### config.mk
export PLATFORM = asap7
export DESIGN_NAME = mem_arbiter
export DESIGN_NICKNAME = d
export VERILOG_FILES = /design/src/rtl/pipeline_pkg.sv /design/src/rtl/mem_arbiter.sv
export SDC_FILE = /design/constraint.sdc
export NUM_CORES = 1
export LEC_CHECK = 0
export BUFFER_PORTS_ARGS = -buffer_cell BUFx2_ASAP7_75t_R
export CORE_MARGIN = 1.5
export CORE_UTILIZATION = 48
export CORNER = WC
export DETAILED_ROUTE_END_ITERATION = 8
export GPL_ROUTABILITY_DRIVEN = 0
export PLACE_DENSITY_LB_ADDON = 0.12
export SLEW_MARGIN = 15
export SYNTH_ARGS = -nofsm -noshare
export SYNTH_HDL_FRONTEND = slang
export SYNTH_SLANG_ARGS = --single-unit
### constraint.sdc
# times in ps, capacitances in fF
create_clock -name clk -period 600 [get_ports clk]
set_input_delay 30 -clock clk [delete_from_list [all_inputs] [get_ports clk]]
set_output_delay 30 -clock clk [all_outputs]
set_load 5 [all_outputs]
### src/rtl/pipeline_pkg.sv
// Shared widths and FSM encoding for the pipeline memory arbiter.
// Imported by the arbiter and by anything that snoops its state.
package pipeline_pkg;

   localparam int ADDR_W = 10;
   localparam int DATA_W = 32;

   typedef enum logic [1:0] {
      IDLE  = 2'd0,
      ISSUE = 2'd1,
      WAIT  = 2'd2,
      RESP  = 2'd3
   } arb_state_t;

   typedef enum logic {
      PORT_IF = 1'b0,
      PORT_DM = 1'b1
   } port_t;

endpackage

### src/rtl/mem_arbiter.sv
// Two-port (IF/DM) arbiter onto one single-port memory.
// DM has priority; a streak counter keeps IF from starving.
module mem_arbiter
   import pipeline_pkg::*;
#(
   parameter int MEM_LAT = 1,
   parameter int STREAK  = 4
) (
   input  logic              clk,
   input  logic              rst,
   input  logic              if_req,
   input  logic [ADDR_W-1:0] if_addr,
   output logic [DATA_W-1:0] if_rdata,
   output logic              if_valid,
   output logic              if_stall,
   input  logic              dm_req,
   input  logic              dm_we,
   input  logic [ADDR_W-1:0] dm_addr,
   input  logic [DATA_W-1:0] dm_wdata,
   output logic [DATA_W-1:0] dm_rdata,
   output logic              dm_valid,
   output logic              dm_stall,
   output logic              mem_en,
   output logic              mem_we,
   output logic [ADDR_W-1:0] mem_addr,
   output logic [DATA_W-1:0] mem_wdata,
   input  logic [DATA_W-1:0] mem_rdata,
   output logic              busy
);

   localparam logic [3:0] STREAK_C = 4'(STREAK);
   localparam logic [2:0] LAT_LAST = 3'(MEM_LAT - 1);

   arb_state_t state;
   arb_state_t state_nxt;
   port_t      grant;
   logic       lat_we;
   logic [3:0] streak;
   logic [2:0] lat_cnt;
   logic       any_req;
   logic       if_wins;

   assign any_req = if_req | dm_req;
   assign if_wins = if_req & (~dm_req | (streak == STREAK_C));

   always_ff @(posedge clk or posedge rst) begin
      if (rst) state <= IDLE;
      else     state <= state_nxt;
   end

   always_comb begin
      state_nxt = state;
      mem_en    = 1'b0;
      mem_we    = 1'b0;
      if_valid  = 1'b0;
      dm_valid  = 1'b0;
      busy      = (state != IDLE);
      unique case (state)
         IDLE: begin
            if (any_req) state_nxt = ISSUE;
         end
         ISSUE: begin
            mem_en    = 1'b1;
            mem_we    = lat_we;
            state_nxt = WAIT;
         end
         WAIT: begin
            if (lat_cnt == LAT_LAST) state_nxt = RESP;
         end
         RESP: begin
            if_valid  = (grant == PORT_IF);
            dm_valid  = (grant == PORT_DM);
            state_nxt = IDLE;
         end
         default: state_nxt = IDLE;
      endcase
   end

   // Inputs are only looked at in IDLE; the latched copy drives the bus.
   always_ff @(posedge clk or posedge rst) begin
      if (rst) begin
         grant     <= PORT_IF;
         lat_we    <= 1'b0;
         streak    <= 4'd0;
         lat_cnt   <= 3'd0;
         mem_addr  <= '0;
         mem_wdata <= '0;
         if_rdata  <= '0;
         dm_rdata  <= '0;
      end else begin
         unique case (state)
            IDLE: begin
               if (any_req) begin
                  if (if_wins) begin
                     grant    <= PORT_IF;
                     lat_we   <= 1'b0;
                     mem_addr <= if_addr;
                     streak   <= 4'd0;
                  end else begin
                     grant     <= PORT_DM;
                     lat_we    <= dm_we;
                     mem_addr  <= dm_addr;
                     mem_wdata <= dm_wdata;
                     if (if_req && streak != STREAK_C)
                        streak <= streak + 4'd1;
                  end
               end
            end
            ISSUE: begin
               lat_cnt <= 3'd0;
            end
            WAIT: begin
               lat_cnt <= lat_cnt + 3'd1;
               if (lat_cnt == LAT_LAST && !lat_we) begin
                  if (grant == PORT_IF) if_rdata <= mem_rdata;
                  else                  dm_rdata <= mem_rdata;
               end
            end
            default: ;
         endcase
      end
   end

   assign if_stall = if_req & ~if_valid;
   assign dm_stall = dm_req & ~dm_valid;

endmodule

After elaboration in Yosys (flattened, before gate mapping)
Cells that the tools add are included.
{ "word_totals": {"input_bits": 89, "ff_bits": 117, "memories": 0, "latchBits": 0, "mem_bits_rw": 0, "romBits": 0} }
{ "classes": {"shift": 0, "bitwise_logic": 10, "eq_ne": 7, "magnitude_cmp": 0, "mux": 13, "reduce_logical": 14, "multipliers": 0, "addsub": 2, "n_div": 0} }
{ "op_table": {"columns": ["cell", "n"], "rows": [
  ["3-bit AND reduction", 4],
  ["10-bit two-way mux", 1],
  ["4-bit two-way mux", 2],
  ["2-bit case mux with 4 select lines", 1],
  ["1-bit two-way mux", 6],
  ["3-bit case mux with 2 select lines", 1],
  ["2-bit nonzero test", 3],
  ["1-bit inverter", 5],
  ["4-bit by 1-bit adder with 4-bit output, second input constant", 1],
  ["2-bit == test, second input constant", 2],
  ["4-bit by 3-bit == test with 1-bit output, second input constant", 1],
  ["2-bit two-way mux", 2],
  ["2-bit != test, second input constant", 2],
  ["4-bit by 3-bit != test with 1-bit output, second input constant", 1],
  ["2-bit AND reduction", 2],
  ["3-bit by 1-bit adder with 3-bit output, second input constant", 1],
  ["1-bit AND", 3],
  ["3-bit zero test", 1],
  ["2-bit by 1-bit == test with 1-bit output, second input constant", 1],
  ["1-bit logical AND", 2],
  ["2-bit zero test", 1],
  ["1-bit bitwise OR", 2],
  ["1-bit zero test", 1]
]} }

Depth between registers and ports, before layout
Gate-level depths: netlist of run 1.
{ "depth": {"word_depth": 5, "mapped_depth": 8, "ltp_nobuf": 5} }

Least setup slack after synthesis of run 1
OpenSTA, ideal clock, no wires.
{ "synth_path": {"path_type": "reg2reg", "start": "register state[1]", "end": "register dm_rdata[10]", "setup_time_ps": 34.6, "arrival_ps": 365.4, "required_ps": 565.4, "stages_incl_launch_ff": 6, "slack_ps": 200.0, "period_less_slack_ps": 400.0, "cell_sequence": "DFFASRHQNx1 BUFx6f OR5x2 NOR2x2 BUFx8 OA21x2"} }
{ "synth_between": {"elab_chain_cells": 2} }
{ "synth_rtl": {"columns": ["item", "line_no", "text"], "rows": [
  ["from (decl)", "mem_arbiter.sv:34", "arb_state_t state;"],
  ["from (signal assigned)", "mem_arbiter.sv:48", "else state <= state_nxt;"],
  ["2-bit == test", "mem_arbiter.sv:91", "unique case (state)"],
  ["3-bit AND reduction (no line)", null, null],
  ["to (signal assigned)", "mem_arbiter.sv:116", "else dm_rdata <= mem_rdata;"],
  ["to (decl)", "mem_arbiter.sv:20", "output logic [DATA_W-1:0] dm_rdata,"]
]} }
Every way passes these cells.
A chain may end at the register's enable or synchronous reset.

Worst setup path in the final report of run 1
{ "layout_path": {"start": "register state[0]", "end": "output port if_stall"} }
{ "layout_between": {"elab_chain_cells": 4} }
{ "layout_rtl": {"columns": ["item", "line_no", "text"], "rows": [
  ["2-bit == test", "mem_arbiter.sv:58", "unique case (state)"],
  ["1-bit two-way mux", "mem_arbiter.sv:58", null],
  ["1-bit inverter", "mem_arbiter.sv:124", "assign if_stall = if_req & ~if_valid;"],
  ["1-bit AND", "mem_arbiter.sv:124", null],
  ["to (decl)", "mem_arbiter.sv:15", "output logic if_stall,"]
]} }
Every way passes these cells.

==> impl_results.rst, run 1 <==
.. list-table::
   :header-rows: 1

   * - Metric
     - Value
   * - Run status
     - complete, no violations
   * - Crit path arrival time
     - 489 ps
   * - Register clock-pin slew on the reported worst setup and hold paths
     - 22 ps
   * - Wire length of the first global-routing pass
     - 3.51 mm
   * - Critical Path Sink Type
     - output pin
   * - Number of levels in the clock H-tree
     - 4
   * - Depth of the worst register-to-register path
     - 7
   * - Number of routed nets with antenna violations
     - 0
   * - Worst setup path class
     - flop to output pin
   * - Top cells by count, synth
     - INVx1_ASAP7_75t_R (119), DFFASRHQNx1_ASAP7_75t_R (117), OA21x2_ASAP7_75t_R (67)
   * - Global-route total usage across every layer
     - 10.2%
   * - Pin slew with the least headroom to its limit
     - 213 ps
   * - Setup repair after global routing missed its margin
     - false
   * - Clock root buffer
     - BUFx4_ASAP7_75t_R
   * - Final standard cell utilization of the core
     - 73.9%
   * - Leak
     - 1250 nW
   * - #FFs+latches synth
     - 117
   * - Initial Utilization
     - 49.0%
   * - Number of gates resized after CTS
     - 0
   * - Accumulated negative setup slack
     - 0 ps
   * - Pins over their slew limit
     - 0
   * - Max rail drop VDD
     - 3.25 mV
   * - Share of async-settable or async-resettable flops after synthesis
     - 100%
   * - Required time of the critical path
     - 570 ps
   * - Minimum period implied by the final worst setup slack
     - 519 ps
   * - I/O pin total
     - 202
   * - Layout Skew
     - 7.52 ps
   * - Count of endpoints failing setup in the final report
     - 0
   * - Pin count of the biggest net entering global routing
     - 73
   * - Library cell with the highest instance count after synthesis
     - INVx1_ASAP7_75t_R
   * - Number of standard-cell rows in the floorplan
     - 48
   * - Worst-case setup slack after placement
     - 124 ps
   * - Aggregate global routing overflow
     - 0
   * - Post-layout instance area
     - 126 um2
   * - Count of vias placed by the detailed router
     - 7584
   * - Final setup margin
     - 81.5 ps
   * - Final-report hold violation count
     - 0
   * - Post-detailed-placement cell area
     - 102 um2
   * - Die ar.
     - 261 um2
   * - Fill cell instance count of the final layout
     - 835
   * - Mean instance size in the synthesized netlist
     - 0.149 um2
   * - Worst reg2reg endpoint
     - mem_wdata[9]
   * - Chip height
     - 16.2 um
   * - Vias in the first global route
     - 6982
   * - Clock buffer count from CTS
     - 17
   * - Launch point of the worst reg-to-reg path
     - state[0]
   * - First-pass detailed-route iteration total
     - 4
   * - Fraction of final layout cells sized beyond drive strength 1
     - 52.4%
   * - Synth-to-layout area growth
     - 51.0%
   * - Syn. warnings
     - 1
   * - Register Area
     - 44.4 um2
   * - Primary FF master, synth
     - DFFASRHQNx1_ASAP7_75t_R
   * - Library cell with the largest summed area after synthesis
     - DFFASRHQNx1_ASAP7_75t_R
   * - Non-Filler Instances
     - 1223
   * - Worst Setup Start Kind
     - flop
   * - Part of the Yosys area used for sequential elements
     - 53.3%
   * - Clock insertion delay at the later pin of the skew report
     - 120 ps
   * - Minimum hold slack
     - 4.25 ps
   * - Number of buffers inserted by port buffering
     - 201
   * - Worst Hold Launch
     - mem_rdata[4]
   * - Max-cap check violation count
     - 0
   * - Cell types with the largest area share after synthesis
     - DFFASRHQNx1_ASAP7_75t_R (53%), OA21x2_ASAP7_75t_R (8.2%), INVx1_ASAP7_75t_R (6.3%)
   * - Slew Limit Headroom
     - 33.4%
   * - CTS Buffer Depth
     - 2
   * - Max Freq
     - 1930 MHz
   * - Combined area of the multi-input logic cells
     - 28.9 um2
   * - Die width
     - 16.2 um
   * - Fin crit share
     - 86.4%
   * - Post-synthesis cell area
     - 83.3 um2
   * - Antenna diode count
     - 0
   * - Count of cell types in the netlist
     - 35
   * - Hold Path Stages
     - 4
   * - Worst-path maximum fanout
     - 12
   * - Setup slack, reg-to-reg
     - 82 ps
   * - Routed len/inst
     - 1.91 um
   * - TritonCTS clock tree
     - built
   * - DPL Wire Length
     - 1.47 mm
   * - Cell count after synthesis
     - 558
   * - Yosys top cell area share
     - 53.3%
   * - Number of cells in the design after placement
     - 939
   * - Hold EP
     - dm_rdata[4]
   * - Aggregate routed wire length
     - 2.34 mm
   * - Post-layout nets
     - 1203
   * - Number of DRC markers after the initial detailed-route iteration
     - 156
   * - Sinks on Clock Net
     - 117
   * - Floorplan core area
     - 170 um2
   * - Hold crit path type
     - input pin to flop
   * - Total power divided by cell area
     - 9860 mW/mm2
   * - Sum of internal, switching and leakage power
     - 1.24 mW
   * - Remaining design rule violation count
     - 0
   * - Vias per cell
     - 6.20
## cells in the final DEF, fill, tap and decap left out, types with 2 or more instances in the layout
cell type,n
AO21x1_ASAP7_75t_R,38
BUFx5_ASAP7_75t_R,2
AO22x1_ASAP7_75t_R,2
TIEHIx1_ASAP7_75t_R,117
INVx3_ASAP7_75t_R,8
AND5x1_ASAP7_75t_R,2
NOR2x1_ASAP7_75t_R,34
AND3x1_ASAP7_75t_R,15
OR3x1_ASAP7_75t_R,36
DFFASRHQNx1_ASAP7_75t_R,117
INVx1_ASAP7_75t_R,118
OA211x2_ASAP7_75t_R,10
OR4x1_ASAP7_75t_R,2
XOR2x2_ASAP7_75t_R,2
BUFx10_ASAP7_75t_R,17
BUFx2_ASAP7_75t_R,464
AO221x1_ASAP7_75t_R,10
AO32x1_ASAP7_75t_R,2
OA21x2_ASAP7_75t_R,67
OAI21x1_ASAP7_75t_R,3
AOI22x1_ASAP7_75t_R,32
AND2x2_ASAP7_75t_R,5
INVx4_ASAP7_75t_R,2
AO21x2_ASAP7_75t_R,2
NAND2x1_ASAP7_75t_R,6
## registers in the layout, summed over array words and instances, names as in the netlist
| register | count |
|---|---|
| dm_rdata | 32 |
| if_rdata | 32 |
| mem_wdata | 32 |
| mem_addr | 10 |
| streak | 4 |
| lat_cnt | 3 |
| state | 2 |
| grant | 1 |
| lat_we | 1 |
## cell type report
| class | count | share of cell area [%] |
|---|---|---|
| multi-input cells | 276 | 23.0 |
| flip-flops and latches | 117 | 35.3 |
| repair buffers | 465 | 27.4 |
| clock inverters | 8 | 0.475 |
| well taps | 96 | 2.23 |
| tie cells | 117 | 4.07 |
| clock buffers | 24 | 3.27 |
| inverters | 120 | 4.23 |
## report_power, final
group          switching [mW]  total [mW]  leakage [nW]  internal, mW
clock network          0.0737       0.186          90.6         0.112
registers              0.0514       0.377           298         0.325
logic                   0.387       0.677           859         0.289
total                   0.512        1.24          1250         0.726
## routing by layer
| layer | wire length [um] | GRT usage (%) | vias to the layer above |
|---|---|---|---|
| M4 | 264 | 3.88 | 159 |
| M7 | 0 | 0 | - |
| M3 | 1180 | 20.8 | 593 |
| M5 | 141 | 3.76 | 0 |
| M1 | - | - | 2820 |
| M6 | 0 | 0 | 0 |
| M2 | 753 | 21.8 | 4012 |
## how the worst max path moves through the flow
stage | startpoint | end | slack (ps) | cells past startpoint
5_1_grt | state[0] | if_stall | 61 | 5
6_report | state[0] | if_stall | 81 | 5
4_1_cts | state[0] | if_stall | 81 | 5
3_3_place_gp | state[0] | dm_rdata[15] | 136 | 4
2_1_floorplan | rst | dm_rdata[0] | 17 | 1
3_5_place_dp | state[0] | dm_rdata[12] | 124 | 4
## kinds of logic (layout without fill, tap and decap cells)
kind of cell	count (synthesis)	count (layout)	synth area share, %
xor+xnor	2	2	0.385
flops	117	117	53.3
compound gates	168	168	22.7
simple gates	106	106	11.6
buf+inv	164	617	12.0
other cells	1	117	0.0525
## critical path, cell delays in order, from the launching register on
cell	delay (ps)
DFFASRHQNx1_ASAP7_75t_R	153
INVx1_ASAP7_75t_R	38
BUFx2_ASAP7_75t_R	51
AND3x1_ASAP7_75t_R	53
NOR2x1_ASAP7_75t_R	20
BUFx2_ASAP7_75t_R	51
## what timing repair did
action / CTS / global route
setup buffers: 0 / 0
hold buffers: 197 / 53
hold endpoints to repair: 181 / 71
setup endpoints to repair: 0 / 0
No activity file was read; power rests on OpenSTA's default activity.
==> inputs of run 2 (changes only) <==
==> constraint.sdc (replaced) <==
# times in ps, capacitances in fF
create_clock -name clk -period 600 [get_ports clk]
set_input_delay 120 -clock clk [delete_from_list [all_inputs] [get_ports clk]]
set_output_delay 120 -clock clk [all_outputs]
set_load 5 [all_outputs]
==> run 2 against run 1 <==
Effect of this change: sequential share of layout area up 5.7 points; first-iteration DRC count up 31%; total power down 4.7%; final area down 14%; routed wire length down 14%; count of clock-buffer cells in the layout up 2; register-to-register slack better by 16 ps; highest routed layer unchanged.
==> impl_results.rst, run 2 (synthesized netlist as in run 1, its figures left out) <==
.. list-table::
   :header-rows: 1

   * - Metric
     - Value
   * - Launch point of the worst reg-to-reg path
     - lat_cnt[0]
   * - Aggregate global routing overflow
     - 0 (unchanged)
   * - Crit path arrival time
     - 448 ps (-41 ps)
   * - Initial Utilization
     - 49.0% (unchanged)
   * - Final setup margin
     - 32.2 ps (-49.2 ps)
   * - Antenna diode count
     - 0 (unchanged)
   * - Fin crit share
     - 94.6% (+8.2 points)
   * - Max Freq
     - 1760 MHz (-8.7%)
   * - Most common cell on crit path
     - BUFx2_ASAP7_75t_R
   * - Number of routed nets with antenna violations
     - 0 (unchanged)
   * - Layout Skew
     - 7.28 ps (-0.242 ps)
   * - CTS Buffer Depth
     - 2 (unchanged)
   * - Die ar.
     - 261 um2 (unchanged)
   * - Worst reg2reg endpoint
     - if_rdata[7]
   * - Biggest regs
     - dm_rdata (32), if_rdata (32), mem_wdata (32)
   * - Remaining design rule violation count
     - 0 (unchanged)
   * - Leading cell type in the layout, fill and taps excluded
     - BUFx2_ASAP7_75t_R
   * - Most used cells in the layout excluding fill and tap cells
     - BUFx2_ASAP7_75t_R (213), INVx1_ASAP7_75t_R (118), DFFASRHQNx1_ASAP7_75t_R (117), TIEHIx1_ASAP7_75t_R (117), OA21x2_ASAP7_75t_R (67)
   * - Vias in the first global route
     - 5874 (-16%)
   * - Worst-case setup slack after placement
     - 103 ps (-21.1 ps)
   * - Global-route total usage across every layer
     - 9.28% (-0.96 points)
   * - Accumulated negative setup slack
     - 0 ps (unchanged)
   * - Vias per cell
     - 6.50 (+4.9%)
   * - Setup slack, reg-to-reg
     - 98 ps (+16 ps)
   * - Register clock-pin slew on the reported worst setup and hold paths
     - 20 ps (-2 ps)
   * - Post-CTS Setup Bufs
     - 0 (unchanged)
   * - Minimum period implied by the final worst setup slack
     - 568 ps (+49.2 ps)
   * - Register Area
     - 44.4 um2 (unchanged)
   * - Ordered cell list for the critical path
     - INVx1 -> BUFx2 -> AND3x1 -> NOR2x1 -> BUFx2
   * - Fraction of final layout cells sized beyond drive strength 1
     - 39.1% (-13 points)
   * - TritonCTS clock tree
     - built
   * - Aggregate routed wire length
     - 2.00 mm (-14%)
   * - Floorplan core area
     - 170 um2 (unchanged)
   * - Die width
     - 16.2 um (unchanged)
   * - Clk network pwr share
     - 16.7% (+1.7 points)
   * - Number of DRC markers after the initial detailed-route iteration
     - 204 (+31%)
   * - Pin count of the biggest net entering global routing
     - 84 (+15%)
   * - Combined area of the multi-input logic cells
     - 28.9 um2 (unchanged)
   * - DPL Wire Length
     - 1.49 mm (+1.2%)
   * - Setup repair after global routing missed its margin
     - false
   * - Sinks on Clock Net
     - 117 (unchanged)
   * - Chip height
     - 16.2 um (unchanged)
   * - I/O pin total
     - 202 (unchanged)
   * - Run status
     - complete, no violations
   * - Hold_buf cts
     - 0 (-100%)
   * - Slowest CP cell
     - DFFASRHQNx1_ASAP7_75t_R
   * - Fill cell instance count of the final layout
     - 953 (+14%)
   * - Clock insertion delay at the later pin of the skew report
     - 121 ps (about the same)
   * - Pins over their slew limit
     - 0 (unchanged)
   * - Share of power burned in registers
     - 31.4% (+1.0 points)
   * - Count of vias placed by the detailed router
     - 6346 (-16%)
   * - Number of buffers inserted by port buffering
     - 201 (unchanged)
   * - Required time of the critical path
     - 480 ps (-90 ps)
   * - Leak
     - 990 nW (-21%)
   * - Wire length of the first global-routing pass
     - 3.13 mm (-11%)
   * - Number of levels in the clock H-tree
     - 4 (unchanged)
   * - Worst setup path class
     - flop to output pin
   * - Path length in cells of the critical path
     - 5 (unchanged)
   * - Clock buffer count from CTS
     - 17 (unchanged)
   * - Clock root buffer
     - BUFx4_ASAP7_75t_R
   * - Worst-path maximum fanout
     - 7 (-5)
   * - Post-layout nets
     - 956 (-21%)
   * - Switching share of power
     - 41.3% (about the same)
   * - Routed len/inst
     - 2.05 um (+7.2%)
   * - Pin slew with the least headroom to its limit
     - 238 ps (+24.4 ps)
   * - Max rail drop VDD
     - 3.09 mV (-5.0%)
   * - Count of endpoints failing setup in the final report
     - 0 (unchanged)
   * - Sw Pwr
     - 0.488 mW (-4.7%)
   * - Total power divided by cell area
     - 10900 mW/mm2 (+11%)
   * - Number of gates resized after CTS
     - 0 (unchanged)
   * - Depth of the worst register-to-register path
     - 5 (-2)
   * - Critical Path Sink Type
     - output pin
   * - Proportion of power drawn by combinational gates
     - 51.9% (-2.7 points)
   * - Slew Limit Headroom
     - 25.8% (-7.6 points)
   * - Final-report hold violation count
     - 0 (unchanged)
   * - Number of standard-cell rows in the floorplan
     - 48 (unchanged)
   * - Stage delay of the slowest cell on the critical path
     - 130 ps (-24 ps)
   * - First-pass detailed-route iteration total
     - 4 (unchanged)
   * - Cell-internal power
     - 0.691 mW (-4.8%)
   * - Hold crit path type
     - input pin to async pin
   * - Worst path bufs/invs
     - 3 (unchanged)
   * - Max-cap check violation count
     - 0 (unchanged)
   * - Worst Setup Start Kind
     - flop
   * - Synth-to-layout area growth
     - 30.0%
   * - Cell family contributing the most delay on the critical path
     - flip-flops
[run 2: power groups by stage]
stage | logic, mW | registers, mW | clock network, mW
2_1_floorplan | 0.494 | 0.368 | 0
3_3_place_gp | 0.607 | 0.373 | 0
3_5_place_dp | 0.613 | 0.375 | 0
4_1_cts | 0.615 | 0.372 | 0.199
5_1_grt | 0.641 | 0.376 | 0.206
6_report | 0.612 | 0.371 | 0.197
[run 2: through the flow]
step	total power, mW	utilization (%)	hold slack, ps	cell area, um2	cells
after floorplan	0.862	-	79.7	88.3	674
after global placement	0.980	60.3	82.6	103	942
after detailed placement	0.988	60.3	83.7	103	942
after CTS	1.19	63.3	28.7	108	974
after global routing	1.22	63.6	5.14	108	976
final	1.18	63.6	12.6	108	976
[run 2: per-layer routing]
metal / vias to the layer above / global-route usage, % / wire length [um]
M7: - / 0 / 0
M6: 0 / 0 / 0
M5: 0 / 4.16 / 136
M4: 140 / 3.82 / 232
M3: 485 / 17.5 / 937
M2: 3395 / 20.4 / 694
M1: 2326 / - / -
[run 2: layout make-up]
class                   instances  share of cell area (%)
multi-input cells             276                    26.7
repair buffers                218                    15.4
clock inverters                 6                   0.431
flip-flops and latches        117                    41.0
tie cells                     117                    4.73
well taps                      96                    2.59
inverters                     120                    4.93
clock buffers                  26                    4.27
[run 2: worst max-delay path by stage]
stage	startpoint	endpoint	slack, ps
finish	state[0]	if_stall	32
global placement	lat_cnt[0]	if_rdata[12]	117
detailed placement	lat_cnt[0]	if_rdata[7]	103
global route	state[0]	if_stall	2
CTS	state[0]	if_stall	28
floorplan	grant	if_stall	184
==> inputs of run 3 (changes only) <==
--- a/config.mk
+++ b/config.mk
@@ -6,11 +6,11 @@
 export NUM_CORES = 1
 export LEC_CHECK = 0
 export BUFFER_PORTS_ARGS = -buffer_cell BUFx2_ASAP7_75t_R
-export CORE_MARGIN = 1.5
 export CORE_UTILIZATION = 48
 export CORNER = WC
 export DETAILED_ROUTE_END_ITERATION = 8
 export GPL_ROUTABILITY_DRIVEN = 0
+export GPL_TIMING_DRIVEN = 0
 export PLACE_DENSITY_LB_ADDON = 0.12
 export SLEW_MARGIN = 15
 export SYNTH_ARGS = -nofsm -noshare
==> run 3 against run 2 <==
Effect of this change: sequential share of layout area down 1.3 points; clock power up 6%; critical path depth down 1; flip-flop and latch count unchanged; register-to-register slack better by 71 ps; final area up 3.4%; combinational power up 5.2%; die area down 12%; total power up 3.5%; count of clock-buffer cells in the layout unchanged.
==> impl_results.rst, run 3 (synthesized netlist as in run 1, its figures left out) <==
.. list-table::
   :header-rows: 1

   * - Metric
     - Value
   * - Launch point of the worst reg-to-reg path
     - lat_cnt[0]
   * - Worst-path maximum fanout
     - 10 (+3)
   * - Setup repair after global routing missed its margin
     - false
   * - Fin crit share
     - 93.3% (-1.3 points)
   * - Aggregate global routing overflow
     - 0 (unchanged)
   * - Clock insertion delay at the later pin of the skew report
     - 121 ps (about the same)
   * - Pins over their slew limit
     - 0 (unchanged)
   * - Total power divided by cell area
     - 10900 mW/mm2 (+0.15%)
   * - Antenna diode count
     - 0 (unchanged)
   * - Final-report hold violation count
     - 0 (unchanged)
   * - Number of levels in the clock H-tree
     - 4 (unchanged)
   * - Synth-to-layout area growth
     - 34.4%
   * - Post-layout nets
     - 984 (+2.9%)
   * - Critical Path Sink Type
     - output pin
   * - Fraction of final layout cells sized beyond drive strength 1
     - 40.6% (+1.5 points)
   * - Remaining design rule violation count
     - 0 (unchanged)
   * - Register Area
     - 44.4 um2 (unchanged)
   * - Number of gates resized after CTS
     - 0 (unchanged)
   * - Combined area of the multi-input logic cells
     - 28.9 um2 (-0.10%)
   * - Slowest CP cell
     - DFFASRHQNx1_ASAP7_75t_R
   * - Number of cells in the design after placement
     - 972 (+3.2%)
   * - Fill cell instance count of the final layout
     - 911 (-4.4%)
   * - Number of DRC markers after the initial detailed-route iteration
     - 196 (-3.9%)
   * - Sum of internal, switching and leakage power
     - 1.22 mW (+3.5%)
   * - Leading cell type in the layout, fill and taps excluded
     - BUFx2_ASAP7_75t_R
   * - Number of routed nets with antenna violations
     - 0 (unchanged)
   * - Global-route total usage across every layer
     - 10.4% (+1.2 points)
   * - Hold_buf cts
     - 0 (unchanged)
   * - Final standard cell utilization of the core
     - 65.8% (+2.2 points)
   * - CTS Buffer Depth
     - 2 (unchanged)
   * - Sum of M3 wire segment lengths after detailed routing
     - 934 um (-0.32%)
   * - Number of standard-cell rows in the floorplan
     - 48 (unchanged)
   * - Vias in the first global route
     - 6393 (+8.8%)
   * - CP Launch Point
     - grant
   * - Ordered cell list for the critical path
     - BUFx4f -> OR3x1 -> AND2x2 -> BUFx2
   * - Accumulated negative setup slack
     - 0 ps (unchanged)
   * - Worst setup path class
     - flop to output pin
   * - DPL Wire Length
     - 1.49 mm (+0.26%)
   * - Minimum period implied by the final worst setup slack
     - 560 ps (-7.93 ps)
   * - Worst path bufs/invs
     - 2 (-1)
   * - Chip height
     - 15.2 um (-6.2%)
   * - Die width
     - 15.2 um (-6.2%)
   * - Clock root buffer
     - BUFx4_ASAP7_75t_R
   * - Pin slew with the least headroom to its limit
     - 117 ps (-120 ps)
   * - Floorplan core area
     - 170 um2 (unchanged)
   * - Minimum hold slack
     - 21.4 ps (+8.80 ps)
   * - Post-CTS Setup Bufs
     - 0 (unchanged)
   * - Routed len/inst
     - 1.93 um (-5.8%)
   * - Leak
     - 1090 nW (+9.7%)
   * - Vias per cell
     - 6.56 (+0.84%)
   * - Count of vias placed by the detailed router
     - 6570 (+3.5%)
   * - Layout Skew
     - 8.53 ps (+1.25 ps)
   * - Register clock-pin slew on the reported worst setup and hold paths
     - 21 ps (about the same)
   * - Max rail drop VDD
     - 2.74 mV (-11%)
   * - Stage delay of the slowest cell on the critical path
     - 131 ps (about the same)
   * - TritonCTS clock tree
     - built
   * - Max Freq
     - 1790 MHz (+1.4%)
   * - Count of endpoints failing setup in the final report
     - 0 (unchanged)
   * - First-pass detailed-route iteration total
     - 3 (-1)
   * - Initial Utilization
     - 49.0% (unchanged)
   * - Biggest regs
     - dm_rdata (32), if_rdata (32), mem_wdata (32)
   * - Required time of the critical path
     - 480 ps (about the same)
   * - Worst Setup Start Kind
     - flop
   * - Die ar.
     - 230 um2 (-12%)
   * - DR top layer
     - M5
   * - Most used cells in the layout excluding fill and tap cells
     - BUFx2_ASAP7_75t_R (221), INVx1_ASAP7_75t_R (118), DFFASRHQNx1_ASAP7_75t_R (117), TIEHIx1_ASAP7_75t_R (117), OA21x2_ASAP7_75t_R (67)
   * - Pin count of the biggest net entering global routing
     - 49 (-42%)
   * - Cell family contributing the most delay on the critical path
     - flip-flops
   * - M2 WL
     - 646 um (-6.9%)
   * - Crit path arrival time
     - 440 ps (-8 ps)
   * - Wire length of the first global-routing pass
     - 3.07 mm (-1.8%)
   * - Number of buffers inserted by port buffering
     - 200 (-0.50%)
   * - Slew Limit Headroom
     - 63.4% (+38 points)
   * - Total length of routed M4 wires
     - 234 um (+0.86%)
   * - Max-cap check violation count
     - 0 (unchanged)
   * - Clock buffer count from CTS
     - 17 (unchanged)
   * - Hold crit path type
     - input pin to async pin
   * - Run status
     - complete, no violations
   * - I/O pin total
     - 202 (unchanged)
   * - Sinks on Clock Net
     - 117 (unchanged)
   * - Aggregate routed wire length
     - 1.94 mm (-3.3%)
   * - Non-Filler Instances
     - 1002 (+2.7%)
-- run 3: cell types whose count changed in the layout (fill, tap and decap cells not counted), sizes merged --
cell and delta:
INV -2, BUF +28
-- run 3: worst paths after layout --
path	cells after the start	slack, ps	end
hold / removal	2	21	mem_addr[8]
hold reg to reg	1	83	mem_wdata[28]
setup reg to reg	5	168	if_rdata[6]
max in group asynchronous	3	454	mem_wdata[25]
setup / recovery	4	40	dm_stall
min in group clk	3	30	mem_wdata[14]
-- run 3: final cells by class --
class,count,area share (%)
Buffer,44,4.20
Clock buffer,26,4.48
Clock inverter,4,0.313
Inverter,120,4.78
Multi-Input combinational cell,276,25.8
Sequential cell,117,39.6
Tap cell,96,2.50
Tie cell,117,4.57
Timing Repair Buffer,202,13.7
-- run 3: layer usage --
metal  vias up  track usage [%]
M7           -                0
M6           0                0
M5           0             4.67
M4         135             3.73
M3         532             20.6
M2        3523             22.5
M1        2380                -
-- run 3: power breakdown --
group	internal (mW)	switching, mW	leakage [nW]
registers	0.325	0.0447	298
clock network	0.137	0.0718	108
logic	0.266	0.377	680
total	0.727	0.494	1090
-- run 3: per-stage QoR --
stage	setup slack, ps	cell area (um2)
detailed placement	167	107
global placement	109	106
floorplan	184	88.3
global route	17.9	112
CTS	35.6	112
finish	40.2	112
